<file path="src/rtl/noc_flit_pkg.sv">
// Flit field positions and credit counter sizing shared by the NoC credit injector.
package noc_flit_pkg;

    function automatic int flit_valid_bit(input int width);
        return width - 1;
    endfunction

    function automatic int flit_head_bit(input int width);
        return width - 2;
    endfunction

    function automatic int flit_tail_bit(input int width);
        return width - 3;
    endfunction

    // LSB of the VC id field that sits directly below the tail bit.
    function automatic int flit_vc_lsb(input int width, input int vc_width);
        return width - 3 - vc_width;
    endfunction

    // A counter must represent every value from 0 to depth inclusive.
    function automatic int credit_width(input int depth);
        return $clog2(depth + 1);
    endfunction

endpackage

</file>
<file path="src/rtl/noc_credit_injector_fifo.sv">
// Synchronous flit FIFO with a combinational head output and a separate fill counter.
module flit_fifo #(
    parameter int WIDTH = 36,
    parameter int DEPTH = 4
) (
    input  logic                     clk,
    input  logic                     rst_n,
    input  logic                     push,
    input  logic [WIDTH-1:0]         push_data,
    input  logic                     pop,
    output logic [WIDTH-1:0]         head,
    output logic                     full,
    output logic                     empty,
    output logic [$clog2(DEPTH):0]   count
);

    localparam int AW = $clog2(DEPTH);

    logic [WIDTH-1:0] mem [DEPTH];
    logic [AW-1:0]    wr_ptr;
    logic [AW-1:0]    rd_ptr;
    logic             do_push;
    logic             do_pop;

    assign full    = (count == (AW + 1)'(DEPTH));
    assign empty   = (count == '0);
    assign do_push = push && !full;
    assign do_pop  = pop && !empty;
    assign head    = mem[rd_ptr];

    // NOTE: sequential state is written with non-blocking assignments so every register samples pre-edge values.
    always_ff @(posedge clk or negedge rst_n) begin
        if (!rst_n) begin
            wr_ptr <= '0;
            rd_ptr <= '0;
            count  <= '0;
        end else begin
            if (do_push) wr_ptr <= wr_ptr + 1'b1;
            if (do_pop)  rd_ptr <= rd_ptr + 1'b1;
            if (do_push && !do_pop)      count <= count + 1'b1;
            else if (do_pop && !do_push) count <= count - 1'b1;
        end
    end

    // NOTE: storage is not reset; the pointers and count alone decide which entries are meaningful.
    always_ff @(posedge clk) begin
        if (do_push) mem[wr_ptr] <= push_data;
    end

endmodule

</file>
<file path="src/rtl/noc_credit_injector.sv">
// Buffers packetizer flits and injects them into a credit-flow-controlled router port in order.
module noc_credit_injector
    import noc_flit_pkg::*;
#(
    parameter int WIDTH            = 36,
    parameter int ADDRESS_WIDTH    = 4,
    parameter int VC_ADDRESS_WIDTH = 1,
    parameter int FIFO_DEPTH       = 4,
    parameter int VC_BUF_DEPTH     = 10
) (
    input  logic                            clk,
    input  logic                            rst_n,
    input  logic [WIDTH-1:0]                data_in,
    input  logic                            valid_in,
    output logic                            ready_out,
    output logic [WIDTH-1:0]                flit_out,
    output logic                            valid_out,
    input  logic [2**VC_ADDRESS_WIDTH-1:0]  credit_in,
    output logic                            credit_err,
    output logic [$clog2(FIFO_DEPTH):0]     occupancy
);

    localparam int NUM_VC    = 2 ** VC_ADDRESS_WIDTH;
    localparam int CW        = credit_width(VC_BUF_DEPTH);
    localparam int VALID_BIT = flit_valid_bit(WIDTH);
    localparam int VC_LSB    = flit_vc_lsb(WIDTH, VC_ADDRESS_WIDTH);
    localparam logic [CW-1:0] MAX_CREDITS = CW'(VC_BUF_DEPTH);

    // The flit must carry control bits, the VC id and the router address.
    if (WIDTH < 3 + VC_ADDRESS_WIDTH + ADDRESS_WIDTH) begin : g_width_check
        $error("noc_credit_injector: WIDTH too small for flit fields");
    end

    logic [WIDTH-1:0]            head_flit;
    logic                        fifo_full;
    logic                        fifo_empty;
    logic                        push;
    logic                        pop;
    logic [VC_ADDRESS_WIDTH-1:0] head_vc;
    logic [NUM_VC-1:0]           issue_vc;
    logic [CW-1:0]               credits [NUM_VC];

    // Invalid flits are handshaken but never stored.
    assign ready_out = !fifo_full;
    assign push      = valid_in && ready_out && data_in[VALID_BIT];
    assign head_vc   = head_flit[VC_LSB +: VC_ADDRESS_WIDTH];
    // A credit arriving this cycle already counts toward the head's eligibility.
    assign pop       = !fifo_empty && ((credits[head_vc] != '0) || credit_in[head_vc]);

    flit_fifo #(
        .WIDTH (WIDTH),
        .DEPTH (FIFO_DEPTH)
    ) u_fifo (
        .clk       (clk),
        .rst_n     (rst_n),
        .push      (push),
        .push_data (data_in),
        .pop       (pop),
        .head      (head_flit),
        .full      (fifo_full),
        .empty     (fifo_empty),
        .count     (occupancy)
    );

    // NOTE: always_comb assigns a default before any conditional write so no latch is inferred.
    always_comb begin
        issue_vc = '0;
        if (pop) issue_vc[head_vc] = 1'b1;
    end

    always_ff @(posedge clk or negedge rst_n) begin
        if (!rst_n) begin
            for (int v = 0; v < NUM_VC; v++) credits[v] <= MAX_CREDITS;
            credit_err <= 1'b0;
        end else begin
            for (int v = 0; v < NUM_VC; v++) begin
                if (credit_in[v] && !issue_vc[v]) begin
                    if (credits[v] == MAX_CREDITS) credit_err <= 1'b1;
                    else                           credits[v] <= credits[v] + 1'b1;
                end else if (issue_vc[v] && !credit_in[v]) begin
                    credits[v] <= credits[v] - 1'b1;
                end
            end
        end
    end

    // flit_out holds the last issued flit while idle.
    always_ff @(posedge clk or negedge rst_n) begin
        if (!rst_n) begin
            flit_out  <= '0;
            valid_out <= 1'b0;
        end else begin
            valid_out <= pop;
            if (pop) flit_out <= head_flit;
        end
    end

endmodule

</file>
<file path="config.mk">
export PLATFORM = asap7
export DESIGN_NAME = noc_credit_injector
export DESIGN_NICKNAME = d
export VERILOG_FILES = /design/src/rtl/noc_flit_pkg.sv /design/src/rtl/noc_credit_injector_fifo.sv /design/src/rtl/noc_credit_injector.sv
export SDC_FILE = /design/constraint.sdc
export NUM_CORES = 1
export LEC_CHECK = 0
export ABC_AREA = 0
export BUFFER_PORTS_ARGS = -buffer_cell BUFx2_ASAP7_75t_R
export CORE_MARGIN = 1
export CORE_UTILIZATION = 41
export CORNER = TC
export CTS_BUF_LIST = BUFx2_ASAP7_75t_R BUFx4_ASAP7_75t_R BUFx8_ASAP7_75t_R
export CTS_CLUSTER_DIAMETER = 8
export CTS_CLUSTER_SIZE = 12
export DETAILED_ROUTE_END_ITERATION = 10
export PLACE_DENSITY_LB_ADDON = 0.12
export SLEW_MARGIN = 25
export SYNTH_ARGS = -nofsm -noshare
export SYNTH_HDL_FRONTEND = slang
export SYNTH_SLANG_ARGS = --single-unit
export TNS_END_PERCENT = 1
</file>
<file path="constraint.sdc">
# times in ps, capacitances in fF
create_clock -name clk -period 850 [get_ports clk]
set_input_delay 85 -clock clk [delete_from_list [all_inputs] [get_ports clk]]
set_output_delay 85 -clock clk [all_outputs]
set_load 0.5 [all_outputs]
</file>
==> load_flow_metrics.sql, run 1 <==
INSERT INTO impl_metrics (metric_group, metric, value, unit) VALUES
('outcome', 'status', 'finished clean', ''),
('final_layout', 'ff_latch_area', '62.08', 'µm²'),
('worst_hold_path', 'timing.hold.worst.class', 'in -> reg', ''),
('die', 'die_width', '19.67', 'µm'),
('timing', 'clock-skew-final', '5.123', 'ps'),
('timing', 'peak_freq', '1.956', 'GHz'),
('global_routing', 'grt_first_pass_wirelength', '3.572', 'mm'),
('timing', 'period_share', '60.16', '%'),
('timing', 'setup-violations-final', '0', ''),
('clock_network', 'clock_insertion_delay_at_the_later_pin_of_the_skew_report', '82', 'ps'),
('synthesis', 'synth-seq-area-share', '48.50', '%'),
('place', 'placedInstanceArea', '135.8', 'µm²'),
('drt', 'route.detailed.wl_per_inst', '1.872', 'µm'),
('final_layout', 'multi_input_area', '54.68', 'µm²'),
('place', 'place_ws', '337.6', 'ps'),
('timing', 'tns', '0', 'ps'),
('worst_setup_path', 'worstSetupStartpointType', 'flip-flop', ''),
('timing', 'grt_setup_unrepaired', 'no', ''),
('timing', 'final_hold_viol_count', '0', ''),
('global_routing', 'globalRoute.totalOverflow', '0', ''),
('clock_network', 'cts_tree', 'built', ''),
('drt', 'drt_pass1_iterations', '4', ''),
('worst_setup_path', 'endpoint_kind', 'flip-flop', ''),
('drt', 'detail-route-antenna-nets', '0', ''),
('synthesis', 'avgSynthCellArea', '0.1325', 'µm²'),
('worst_setup_path', 'setup.worst_path.start', 'u_fifo.rd_ptr[1]', ''),
('global_routing', 'grt_use_total', '7.213', '%'),
('clock_network', 'clock_tree.buffer_depth', '2', ''),
('clock_network', 'post_cts_repair_timing_setup_buffer_count', '0', ''),
('clock_network', 'clk_root_buffer_cell', 'BUFx4_ASAP7_75t_R', ''),
('worst_setup_path', 'worstPathArrival', '572', 'ps'),
('worst_hold_path', 'min-delay-start', 'data_in[29]', ''),
('final_layout', 'nFillCells', '1674', ''),
('final_layout', 'finalNetCount', '1109', ''),
('final_layout', 'final_design_area_no_fill', '140.6', 'µm²'),
('worst_setup_path', 'reg2reg_from', 'u_fifo.rd_ptr[1]', ''),
('drt', 'detail_route.wirelength', '2.263', 'mm'),
('power', 'power-per-cell-area', '11120', 'nW/µm²'),
('clock_network', 'clkSinkCount', '197', ''),
('synthesis', 'synth_top_cells_by_area', 'DFFHQNx1_ASAP7_75t_R, DFFASRHQNx1_ASAP7_75t_R, AO21x1_ASAP7_75t_R, NOR2x1_ASAP7_75t_R, OA211x2_ASAP7_75t_R', ''),
('place', 'dp.final_hpwl', '1.451', 'mm'),
('drt', 'remaining_drc_errors', '0', ''),
('timing', 'timing_worst_slew_pin_value', '184.0', 'ps'),
('clock_network', 'clkTransAtPathRegs', '21', 'ps'),
('die', 'row_count', '65', ''),
('synthesis', 'syn_area', '128.0', 'µm²'),
('global_routing', 'first_global_vias', '7050', ''),
('worst_setup_path', 'required_time_of_the_critical_path', '911', 'ps'),
('die', 'die_height', '19.67', 'µm'),
('clock_network', 'cts.htree.levels', '4', ''),
('place', 'finalWeightedCongestion', '0.5174', ''),
('die', 'pin_count', '83', ''),
('synthesis', 'postSynthRegisterBits', '197', ''),
('final_layout', 'antenna-diode-count', '0', ''),
('drt', 'detailroute.via_count', '7915', ''),
('worst_setup_path', 'path_max_fanout', '40', ''),
('synthesis', 'postSynthCellCount', '966', ''),
('drt', 'vias_per_cell', '6.547', ''),
('synthesis', 'netlist.area_leader.share', '32.80', '%'),
('timing', 'timing.final.ws_setup', '338.7', 'ps'),
('final_layout', 'final_layout_size_suffix_gt1_share', '24.56', '%'),
('timing', 'slew-limit-headroom', '42.49', '%'),
('power', 'p_leak', '100.8', 'nW'),
('synthesis', 'ys_types', '32', ''),
('place', 'number_of_buffers_added_on_ports', '82', ''),
('synthesis', 'synth_area_leader_cell', 'DFFHQNx1_ASAP7_75t_R', ''),
('final_layout', 'syn2layout_area_growth', '9.830', '%'),
('timing', 'finalCriticalPeriod', '511.3', 'ps'),
('run', 'drv.max_cap_violation_count', '0', ''),
('drt', 'drt_iter0_markers', '217', ''),
('die', 'design.core.area', '309.0', 'µm²'),
('die', 'starting_density_of_the_core', '41.43', '%'),
('power', 'max-vdd-ir-drop', '0.003156', 'V'),
('clock_network', 'cts_hold_buffers', '0', ''),
('die', 'die-area', '386.9', 'µm²'),
('clock_network', 'cts_buffers', '17', ''),
('clock_network', 'cts.repair.resized', '0', ''),
('synthesis', 'yosys_warnings', '1', ''),
('worst_setup_path', 'path_class', 'reg -> reg', ''),
('global_routing', 'pin_count_of_the_biggest_net_entering_global_routing', '98', ''),
('timing', 'slew_viol_final', '0', '');
==> registers in the layout, summed over array words and instances, names as in the netlist <==
signal and cells:
credit_err 1, u_fifo.rd_ptr 2, u_fifo.count 3, u_fifo.mem 144
flit_out 36, credits 8, u_fifo.wr_ptr 2, valid_out 1
==> routing by layer <==
metal / vias to the layer above / global-route usage, % / wire length [µm]
M7: - / 0 / 0
M6: 0 / 0 / 0
M5: 0 / 2.028 / 64
M4: 63 / 2.012 / 125
M3: 251 / 13.43 / 1035
M2: 4335 / 17.91 / 1037
M1: 3266 / - / -
==> cell usage after synthesis <==
master	count
OA21x2_ASAP7_75t_R	42
AOI211x1_ASAP7_75t_R	1
INVx3_ASAP7_75t_R	2
AND3x1_ASAP7_75t_R	8
AO32x1_ASAP7_75t_R	1
BUFx6f_ASAP7_75t_R	4
BUFx3_ASAP7_75t_R	7
OR2x2_ASAP7_75t_R	5
FAx1_ASAP7_75t_R	2
AND2x2_ASAP7_75t_R	4
DFFASRHQNx1_ASAP7_75t_R	53
AO22x1_ASAP7_75t_R	2
BUFx12f_ASAP7_75t_R	1
AND2x4_ASAP7_75t_R	1
TIEHIx1_ASAP7_75t_R	1
NAND2x1_ASAP7_75t_R	79
AO21x1_ASAP7_75t_R	143
BUFx2_ASAP7_75t_R	55
OA211x2_ASAP7_75t_R	73
XNOR2x1_ASAP7_75t_R	2
XNOR2x2_ASAP7_75t_R	8
OA31x2_ASAP7_75t_R	1
OAI21x1_ASAP7_75t_R	4
NOR2x1_ASAP7_75t_R	142
NOR3x1_ASAP7_75t_R	3
DFFHQNx1_ASAP7_75t_R	144
XOR2x2_ASAP7_75t_R	1
AOI21x1_ASAP7_75t_R	2
INVx1_ASAP7_75t_R	128
OR4x1_ASAP7_75t_R	5
AND4x1_ASAP7_75t_R	4
OR3x1_ASAP7_75t_R	38
==> through the flow <==
stage	util (%)	instances	hold WS, ps	power (mW)
floorplan	-	1018	55.03	1.328
global placement	43.86	1173	58.43	1.395
detailed placement	43.96	1175	58.55	1.401
CTS	45.41	1207	23.96	1.574
global route	45.51	1209	21.08	1.628
finish	45.51	1209	27.03	1.564
==> kinds of logic (layout without fill, tap and decap cells) <==
family	count (synthesis)	after routing	share of synthesized area (%)
xor gates and xnor gates	11	11	1.401
adders and majority gates	2	2	0.3189
and+or+nand+nor	289	289	20.07
DFF	197	197	48.50
other	1	53	0.03417
buffers and inverters	197	258	8.759
AOI/OAI and AO/OA	269	269	20.92
==> critical path: stages (launching register included) <==
cell and delay, ps:
DFFASRHQNx1_ASAP7_75t_R 60, BUFx3_ASAP7_75t_R 47, INVx3_ASAP7_75t_R 46, OA211x2_ASAP7_75t_R 67, OAI21x1_ASAP7_75t_R 52, AND2x4_ASAP7_75t_R 62
INVx3_ASAP7_75t_R 65, AO32x1_ASAP7_75t_R 58, XNOR2x1_ASAP7_75t_R 13
==> cell usage in the layout (no fill, tap or decap), types with 2 or more instances in the layout <==
cell type	instances
BUFx8_ASAP7_75t_R	18
XNOR2x1_ASAP7_75t_R	2
AO21x1_ASAP7_75t_R	143
NOR2x1_ASAP7_75t_R	142
AOI21x1_ASAP7_75t_R	2
XNOR2x2_ASAP7_75t_R	8
FAx1_ASAP7_75t_R	2
NAND2x1_ASAP7_75t_R	79
OA21x2_ASAP7_75t_R	42
BUFx6f_ASAP7_75t_R	5
AND2x2_ASAP7_75t_R	4
OA211x2_ASAP7_75t_R	73
INVx3_ASAP7_75t_R	8
OR2x2_ASAP7_75t_R	5
NOR3x1_ASAP7_75t_R	3
OR3x1_ASAP7_75t_R	38
AO22x1_ASAP7_75t_R	2
DFFASRHQNx1_ASAP7_75t_R	53
AND3x1_ASAP7_75t_R	8
OR4x1_ASAP7_75t_R	5
TIEHIx1_ASAP7_75t_R	53
BUFx2_ASAP7_75t_R	83
DFFHQNx1_ASAP7_75t_R	144
BUFx3_ASAP7_75t_R	9
INVx5_ASAP7_75t_R	2
OAI21x1_ASAP7_75t_R	4
INVx1_ASAP7_75t_R	128
INVx2_ASAP7_75t_R	2
AND4x1_ASAP7_75t_R	4
==> path summary, 6_finish.rpt <==
path / endpoint / slack [ps] / cells after the start
max: u_fifo.count[2] / 339 / 8
min: u_fifo.mem[2][29] / 27 / 2
max reg2reg: u_fifo.count[2] / 339 / 8
min reg2reg: flit_out[32] / 57 / 1
max in group asynchronous: credits[7] / 726 / 2
min in group asynchronous: credits[0] / 44 / 2
==> power breakdown <==
| part | internal (mW) | switching (mW) | total [mW] | leakage (nW) |
|---|---|---|---|---|
| sequential | 0.536 | 0.0988 | 0.635 | 42.8 |
| combinational | 0.411 | 0.340 | 0.751 | 52.4 |
| clock | 0.0806 | 0.0977 | 0.178 | 5.55 |
==> cell type report <==
cell class              instances  area share [%]
clock buffers                  20           2.364
repair buffers                 96           5.330
inverters                     130           4.086
multi-input cells             571           38.89
flip-flops and latches        197           44.16
clock inverters                12          0.8296
tie cells                      53           1.649
well taps                     130           2.696
Power figures use the tool's default switching activity.
==> run 2: changes to the inputs <==
- ABC_AREA: 0 -> 1
- clock period: 850 -> 475 ps (I/O delays scaled with it)
==> load_flow_metrics.sql, run 2 <==
INSERT INTO impl_metrics (metric_group, metric, value, unit) VALUES
('place', 'dp.final_hpwl', '1.516', 'mm'),
('timing', 'period_share', '88.39', '%'),
('synthesis', 'async_flop_share', '26.90', '%'),
('timing', 'timing_worst_slew_pin_value', '191.9', 'ps'),
('worst_setup_path', 'worstSetupStartpointType', 'flip-flop', ''),
('synthesis', 'synth_most_common_cell', 'AO21x1_ASAP7_75t_R', ''),
('timing', 'tns', '0', 'ps'),
('drt', 'wl_m2', '1.132', 'mm'),
('synthesis', 'synth_adder_area_share', '0.3152', '%'),
('drt', 'route.detailed.wl_per_inst', '1.919', 'µm'),
('synthesis', 'postSynthCellCount', '965', ''),
('synthesis', 'synth_area_leader_cell', 'DFFHQNx1_ASAP7_75t_R', ''),
('worst_setup_path', 'required_time_of_the_critical_path', '540', 'ps'),
('timing', 'timing.final.ws_setup', '55.15', 'ps'),
('worst_setup_path', 'path_max_fanout', '36', ''),
('final_layout', 'layout.cells.most_common_list', 'AO21x1_ASAP7_75t_R, NOR2x1_ASAP7_75t_R, DFFHQNx1_ASAP7_75t_R', ''),
('worst_setup_path', 'timing.reg2reg.worst_path_depth', '8', ''),
('worst_setup_path', 'worstPathArrival', '485', 'ps'),
('worst_setup_path', 'path_class', 'reg -> reg', ''),
('die', 'die-area', '391.0', 'µm²'),
('die', 'pin_count', '83', ''),
('clock_network', 'cts_buffers', '17', ''),
('timing', 'peak_freq', '2.382', 'GHz'),
('final_layout', 'layout.cells.non_filler', '1265', ''),
('drt', 'detail-route-antenna-nets', '0', ''),
('final_layout', 'flip_flop_count_of_the_largest_register_all_copies_and_words_added', '144', ''),
('worst_setup_path', 'setup.worst_path.start', 'u_fifo.rd_ptr[1]', ''),
('final_layout', 'finish.utilization', '47.20', '%'),
('worst_setup_path', 'endpoint_kind', 'flip-flop', ''),
('place', 'place_ws', '56.45', 'ps'),
('place', 'placed_instances', '1182', ''),
('synthesis', 'syn_area', '129.5', 'µm²'),
('die', 'design.core.area', '310.8', 'µm²'),
('synthesis', 'synth_simple_gate_area_share', '22.50', '%'),
('clock_network', 'clk_root_buffer_cell', 'BUFx4_ASAP7_75t_R', ''),
('worst_hold_path', 'timing.hold.worst.class', 'in -> reg', ''),
('drt', 'drt_iter0_markers', '156', ''),
('clock_network', 'cts_tree', 'built', ''),
('worst_setup_path', 'rrSetupSlack', '55', 'ps'),
('timing', 'finalCriticalPeriod', '419.9', 'ps'),
('global_routing', 'globalRoute.totalOverflow', '0', ''),
('die', 'die_height', '19.77', 'µm'),
('power', 'p_leak', '107.0', 'nW'),
('timing', 'setup-violations-final', '0', ''),
('drt', 'detail_route.wirelength', '2.428', 'mm'),
('clock_network', 'cts.repair.resized', '0', ''),
('worst_setup_path', 'crit-reg2reg-capture', 'flit_out[28]', ''),
('timing', 'slew_viol_final', '0', ''),
('final_layout', 'layout_top_registers', 'u_fifo.mem (144), flit_out (36), credits (8)', ''),
('clock_network', 'clock_tree.buffer_depth', '2', ''),
('synthesis', 'yosys_warnings', '1', ''),
('final_layout', 'syn2layout_area_growth', '13.30', '%'),
('timing', 'final_hold_viol_count', '0', ''),
('drt', 'vias_per_cell', '6.594', ''),
('synthesis', 'synth-compound-area-share', '20.70', '%'),
('synthesis', 'avgSynthCellArea', '0.1342', 'µm²'),
('synthesis', 'synth-xor-area-share', '1.734', '%'),
('die', 'die_width', '19.77', 'µm'),
('die', 'starting_density_of_the_core', '41.67', '%'),
('synthesis', 'synth-seq-area-share', '47.93', '%'),
('drt', 'remaining_drc_errors', '0', ''),
('global_routing', 'grt_first_pass_wirelength', '3.842', 'mm'),
('clock_network', 'clkSinkCount', '197', ''),
('final_layout', 'top_register', 'u_fifo.mem', ''),
('drt', 'detailroute.via_count', '8341', ''),
('synthesis', 'synth_top_cells_by_area', 'DFFHQNx1_ASAP7_75t_R, DFFASRHQNx1_ASAP7_75t_R, AO21x1_ASAP7_75t_R, NOR2x1_ASAP7_75t_R, NAND2x1_ASAP7_75t_R', ''),
('place', 'finalWeightedCongestion', '0.5304', ''),
('power', 'power-per-cell-area', '18400', 'nW/µm²'),
('final_layout', 'final_layout_size_suffix_gt1_share', '24.23', '%'),
('worst_hold_path', 'number_of_instances_on_the_worst_hold_path', '3', ''),
('synthesis', 'dominant_combinational_cell_family_by_area_after_synthesis', 'simple AND/OR/NAND/NOR gates', ''),
('synthesis', 'post_synth_most_frequent_cells', 'AO21x1_ASAP7_75t_R, NOR2x1_ASAP7_75t_R, DFFHQNx1_ASAP7_75t_R', ''),
('run', 'drv.max_cap_violation_count', '0', ''),
('clock_network', 'clock_insertion_delay_at_the_later_pin_of_the_skew_report', '87', 'ps'),
('synthesis', 'ys_types', '29', ''),
('final_layout', 'finalNetCount', '1165', ''),
('final_layout', 'layout.cells.most_common', 'AO21x1_ASAP7_75t_R', ''),
('clock_network', 'cts.htree.levels', '4', ''),
('worst_setup_path', 'setup.worst_path.end', 'flit_out[28]', ''),
('worst_setup_path', 'reg2reg_from', 'u_fifo.rd_ptr[1]', ''),
('synthesis', 'netlist.area_leader.share', '32.42', '%'),
('final_layout', 'antenna-diode-count', '0', ''),
('global_routing', 'grt_use_total', '7.700', '%'),
('place', 'number_of_buffers_added_on_ports', '82', ''),
('synthesis', 'postSynthRegisterBits', '197', ''),
('synthesis', 'synth_ff_type', 'DFFHQNx1_ASAP7_75t_R', ''),
('global_routing', 'first_global_vias', '7501', ''),
('power', 'max-vdd-ir-drop', '0.005481', 'V'),
('drt', 'drt_pass1_iterations', '2', ''),
('drt', 'm4_length', '132', 'µm'),
('timing', 'grt_setup_unrepaired', 'no', ''),
('power', 'total_power', '2.700', 'mW'),
('outcome', 'status', 'finished clean', ''),
('die', 'row_count', '65', ''),
('global_routing', 'pin_count_of_the_biggest_net_entering_global_routing', '71', ''),
('timing', 'slew-limit-headroom', '40.02', '%'),
('drt', 'm3_wirelength', '1.105', 'mm'),
('timing', 'clock-skew-final', '9.583', 'ps'),
('clock_network', 'clkTransAtPathRegs', '23', 'ps');
==> run 2: worst max-delay path, cell delays in order, from the launching register on <==
cell,delay (ps)
DFFASRHQNx1_ASAP7_75t_R,104
INVx3_ASAP7_75t_R,27
NOR2x1_ASAP7_75t_R,23
NOR2x1_ASAP7_75t_R,16
NOR2x1_ASAP7_75t_R,23
AOI21x1_ASAP7_75t_R,35
NAND2x2_ASAP7_75t_R,44
INVx2_ASAP7_75t_R,84
AO21x1_ASAP7_75t_R,33
==> run 2: worst min path at each step <==
stage                              to              start  slack (ps)
CTS                 u_fifo.mem[0][16]        data_in[16]         0.2
global route         u_fifo.mem[0][3]         data_in[3]        0.06
global placement    u_fifo.mem[1][35]  u_fifo.mem[1][35]          52
floorplan                  credits[1]              rst_n          21
detailed placement  u_fifo.mem[1][35]  u_fifo.mem[1][35]          52
finish               u_fifo.mem[0][3]         data_in[3]           5
==> run 2: cell type report <==
class | instances | area (µm²)
fillers | 1643 | 164.1
flip-flops and latches | 197 | 62.08
multi-input cells | 628 | 58.61
repair buffers | 149 | 11.77
well taps | 130 | 3.791
inverters | 76 | 3.426
clock buffers | 18 | 3.076
tie cells | 53 | 2.318
clock inverters | 14 | 1.662
==> run 2: kinds of logic after synthesis <==
kind of cell,Yosys count
and+or+nand+nor,329
AOI/OAI and AO/OA,283
DFF,197
buffers and inverters,139
xor gates and xnor gates,14
adders and majority gates,2
other,1
==> run 2: power breakdown <==
| part | total [mW] | switching [mW] | internal [mW] |
|---|---|---|---|
| logic | 1.24 | 0.590 | 0.654 |
| clock network | 0.325 | 0.186 | 0.139 |
| registers | 1.13 | 0.185 | 0.946 |
| total | 2.70 | 0.961 | 1.74 |
==> run 2: per-layer routing <==
layer	track usage, %	part of all wire, %
M2	19.45	47
M3	14.28	46
M4	2.089	5.4
M5	1.993	2.3
M6	0	0
M7	0	0
==> run 2: per-stage QoR <==
stage               hold slack, ps  cell area (µm²)
global placement             52.27            137.8
finish                       4.603            146.7
CTS                         0.2151            145.1
global route               0.05887            146.7
detailed placement           52.18            137.8
floorplan                    20.83            131.8
==> run 2: what timing repair did <==
item                       CTS  global route
setup endpoints to repair    0             0
hold buffers                36            13
setup buffers                0             0
hold endpoints to repair   160            29
==> run 3: changes to the inputs <==
--- a/config.mk
+++ b/config.mk
@@ -9,5 +9,5 @@
 export BUFFER_PORTS_ARGS = -buffer_cell BUFx2_ASAP7_75t_R
 export CORE_MARGIN = 1
-export CORE_UTILIZATION = 41
+export CORE_UTILIZATION = 58
 export CORNER = TC
 export CTS_BUF_LIST = BUFx2_ASAP7_75t_R BUFx4_ASAP7_75t_R BUFx8_ASAP7_75t_R
==> constraint.sdc (replaced) <==
# times in ps, capacitances in fF
create_clock -name clk -period 475 [get_ports clk]
set_input_delay 95 -clock clk [delete_from_list [all_inputs] [get_ports clk]]
set_output_delay 95 -clock clk [all_outputs]
set_load 0.5 [all_outputs]
==> load_flow_metrics.sql, run 3 (synthesis results as in run 2) <==
INSERT INTO impl_metrics (metric_group, metric, value, unit) VALUES
('outcome', 'status', 'finished clean', ''),
('die', 'die_width', '16.94', 'µm'),
('worst_setup_path', 'crit-reg2reg-capture', 'flit_out[15]', ''),
('worst_hold_path', 'hold_path_end', 'u_fifo.mem[0][22]', ''),
('drt', 'vias_per_cell', '6.709', ''),
('drt', 'remaining_drc_errors', '0', ''),
('place', 'placedInstanceArea', '137.3', 'µm²'),
('timing', 'clock-skew-final', '6.524', 'ps'),
('power', 'power-per-cell-area', '18840', 'nW/µm²'),
('timing', 'timing.final.ws_setup', '85.35', 'ps'),
('worst_hold_path', 'timing.hold.worst.class', 'in -> reg', ''),
('drt', 'detailroute.via_count', '8024', ''),
('worst_setup_path', 'rrSetupSlack', '85', 'ps'),
('clock_network', 'clock_insertion_delay_at_the_later_pin_of_the_skew_report', '81', 'ps'),
('clock_network', 'clkSinkCount', '197', ''),
('worst_hold_path', 'number_of_instances_on_the_worst_hold_path', '2', ''),
('final_layout', 'layout.cells.non_filler', '1196', ''),
('timing', 'grt_setup_unrepaired', 'no', ''),
('die', 'die-area', '287.1', 'µm²'),
('worst_hold_path', 'min-delay-start', 'data_in[22]', ''),
('global_routing', 'grt_use_total', '9.566', '%'),
('global_routing', 'first_global_vias', '7503', ''),
('worst_setup_path', 'reg2reg_from', 'u_fifo.rd_ptr[1]', ''),
('final_layout', 'layout.cells.most_common_list', 'AO21x1_ASAP7_75t_R, NOR2x1_ASAP7_75t_R, DFFHQNx1_ASAP7_75t_R', ''),
('final_layout', 'multi_input_area', '58.61', 'µm²'),
('timing', 'tns', '0', 'ps'),
('timing', 'hold_ws', '35.94', 'ps'),
('worst_setup_path', 'endpoint_kind', 'flip-flop', ''),
('die', 'row_count', '55', ''),
('die', 'design.core.area', '221.3', 'µm²'),
('final_layout', 'flip_flop_count_of_the_largest_register_all_copies_and_words_added', '144', ''),
('final_layout', 'final_layout_size_suffix_gt1_share', '20.81', '%'),
('drt', 'drt_pass1_iterations', '4', ''),
('worst_setup_path', 'worstPathArrival', '451', 'ps'),
('final_layout', 'ff_latch_area', '62.08', 'µm²'),
('final_layout', 'final_design_area_no_fill', '142.8', 'µm²'),
('timing', 'finalCriticalPeriod', '389.6', 'ps'),
('global_routing', 'globalRoute.totalOverflow', '0', ''),
('global_routing', 'pin_count_of_the_biggest_net_entering_global_routing', '57', ''),
('die', 'starting_density_of_the_core', '58.52', '%'),
('global_routing', 'grt_first_pass_wirelength', '3.575', 'mm'),
('timing', 'setup-violations-final', '0', ''),
('clock_network', 'cts_buffers', '17', ''),
('drt', 'drt_iter0_markers', '201', ''),
('place', 'finalWeightedCongestion', '0.5455', ''),
('clock_network', 'clock_tree.buffer_depth', '2', ''),
('timing', 'slew-limit-headroom', '40.15', '%'),
('final_layout', 'finish.utilization', '64.53', '%'),
('clock_network', 'cts.htree.levels', '4', ''),
('place', 'dp.final_hpwl', '1.429', 'mm'),
('worst_setup_path', 'required_time_of_the_critical_path', '537', 'ps'),
('die', 'die_height', '16.94', 'µm'),
('power', 'max-vdd-ir-drop', '0.005842', 'V'),
('drt', 'detail_route.wirelength', '2.191', 'mm'),
('final_layout', 'finalNetCount', '1116', ''),
('final_layout', 'layout_top_registers', 'u_fifo.mem (144), flit_out (36), credits (8)', ''),
('final_layout', 'nFillCells', '1273', ''),
('power', 'total_power', '2.691', 'mW'),
('final_layout', 'syn2layout_area_growth', '10.28', '%'),
('place', 'number_of_buffers_added_on_ports', '82', ''),
('timing', 'period_share', '82.03', '%'),
('place', 'place_ws', '85.91', 'ps'),
('worst_setup_path', 'path_max_fanout', '36', ''),
('final_layout', 'top_register', 'u_fifo.mem', ''),
('clock_network', 'clk_root_buffer_cell', 'BUFx4_ASAP7_75t_R', ''),
('drt', 'route.detailed.wl_per_inst', '1.832', 'µm'),
('timing', 'final_hold_viol_count', '0', ''),
('worst_setup_path', 'worstSetupStartpointType', 'flip-flop', ''),
('drt', 'detail-route-antenna-nets', '0', ''),
('worst_setup_path', 'timing.reg2reg.worst_path_depth', '8', ''),
('die', 'pin_count', '83', ''),
('clock_network', 'cts.repair.resized', '0', ''),
('timing', 'peak_freq', '2.566', 'GHz'),
('clock_network', 'cts_hold_buffers', '0', ''),
('place', 'placed_instances', '1164', ''),
('final_layout', 'layout.cells.most_common', 'AO21x1_ASAP7_75t_R', ''),
('clock_network', 'cts_tree', 'built', ''),
('clock_network', 'clkTransAtPathRegs', '24', 'ps'),
('run', 'drv.max_cap_violation_count', '0', ''),
('timing', 'slew_viol_final', '0', ''),
('final_layout', 'antenna-diode-count', '0', ''),
('timing', 'timing_worst_slew_pin_value', '191.5', 'ps'),
('clock_network', 'post_cts_repair_timing_setup_buffer_count', '0', ''),
('worst_setup_path', 'path_class', 'reg -> reg', ''),
('power', 'p_leak', '103.4', 'nW');
==> run 3: cell types whose count changed in the layout (fill, tap and decap cells not counted), sizes merged <==
cell | before | now
INV | 88 | 86
CKINVDC | 2 | 4
BUF | 167 | 118
==> run 3: how the worst max path moves through the flow <==
stage | start | to | slack [ps] | cells past startpoint
2_1_floorplan | u_fifo.rd_ptr[1] | credits[3] | 145 | 12
3_3_place_gp | u_fifo.rd_ptr[1] | flit_out[23] | 96 | 8
3_5_place_dp | u_fifo.rd_ptr[1] | flit_out[22] | 86 | 8
4_1_cts | u_fifo.rd_ptr[1] | flit_out[15] | 85 | 8
5_1_grt | u_fifo.rd_ptr[1] | flit_out[15] | 66 | 8
6_report | u_fifo.rd_ptr[1] | flit_out[15] | 85 | 8
==> run 3: layout make-up <==
cell class	count	area share (%)
repair buffers	100	5.370
inverters	76	2.399
clock inverters	14	1.705
multi-input cells	628	41.04
flip-flops and latches	197	43.47
well taps	110	2.246
clock buffers	18	2.154
tie cells	53	1.623
==> run 3: worst max-delay path, cell delays in order (launching register included) <==
cell                     delay (ps)
DFFASRHQNx1_ASAP7_75t_R          88
INVx3_ASAP7_75t_R                22
NOR2x1_ASAP7_75t_R               19
NOR2x1_ASAP7_75t_R               16
NOR2x1_ASAP7_75t_R               25
AOI21x1_ASAP7_75t_R              35
NAND2x2_ASAP7_75t_R              42
INVx2_ASAP7_75t_R                83
AO21x1_ASAP7_75t_R               33
==> run 3: report_power, final <==
group	switching, mW	internal [mW]
registers	0.183	0.946
logic	0.582	0.636
clock network	0.198	0.145
==> run 3: layer usage <==
layer	GRT usage (%)	wire [µm]	vias to the layer above	part of all wire, %
M2	23.25	927	4378	42
M6	0	0	0	0
M4	2.557	157	62	7.2
M1	-	-	3276	-
M7	0	0	-	0
M5	2.322	57	0	2.6
M3	18.80	1049	308	48
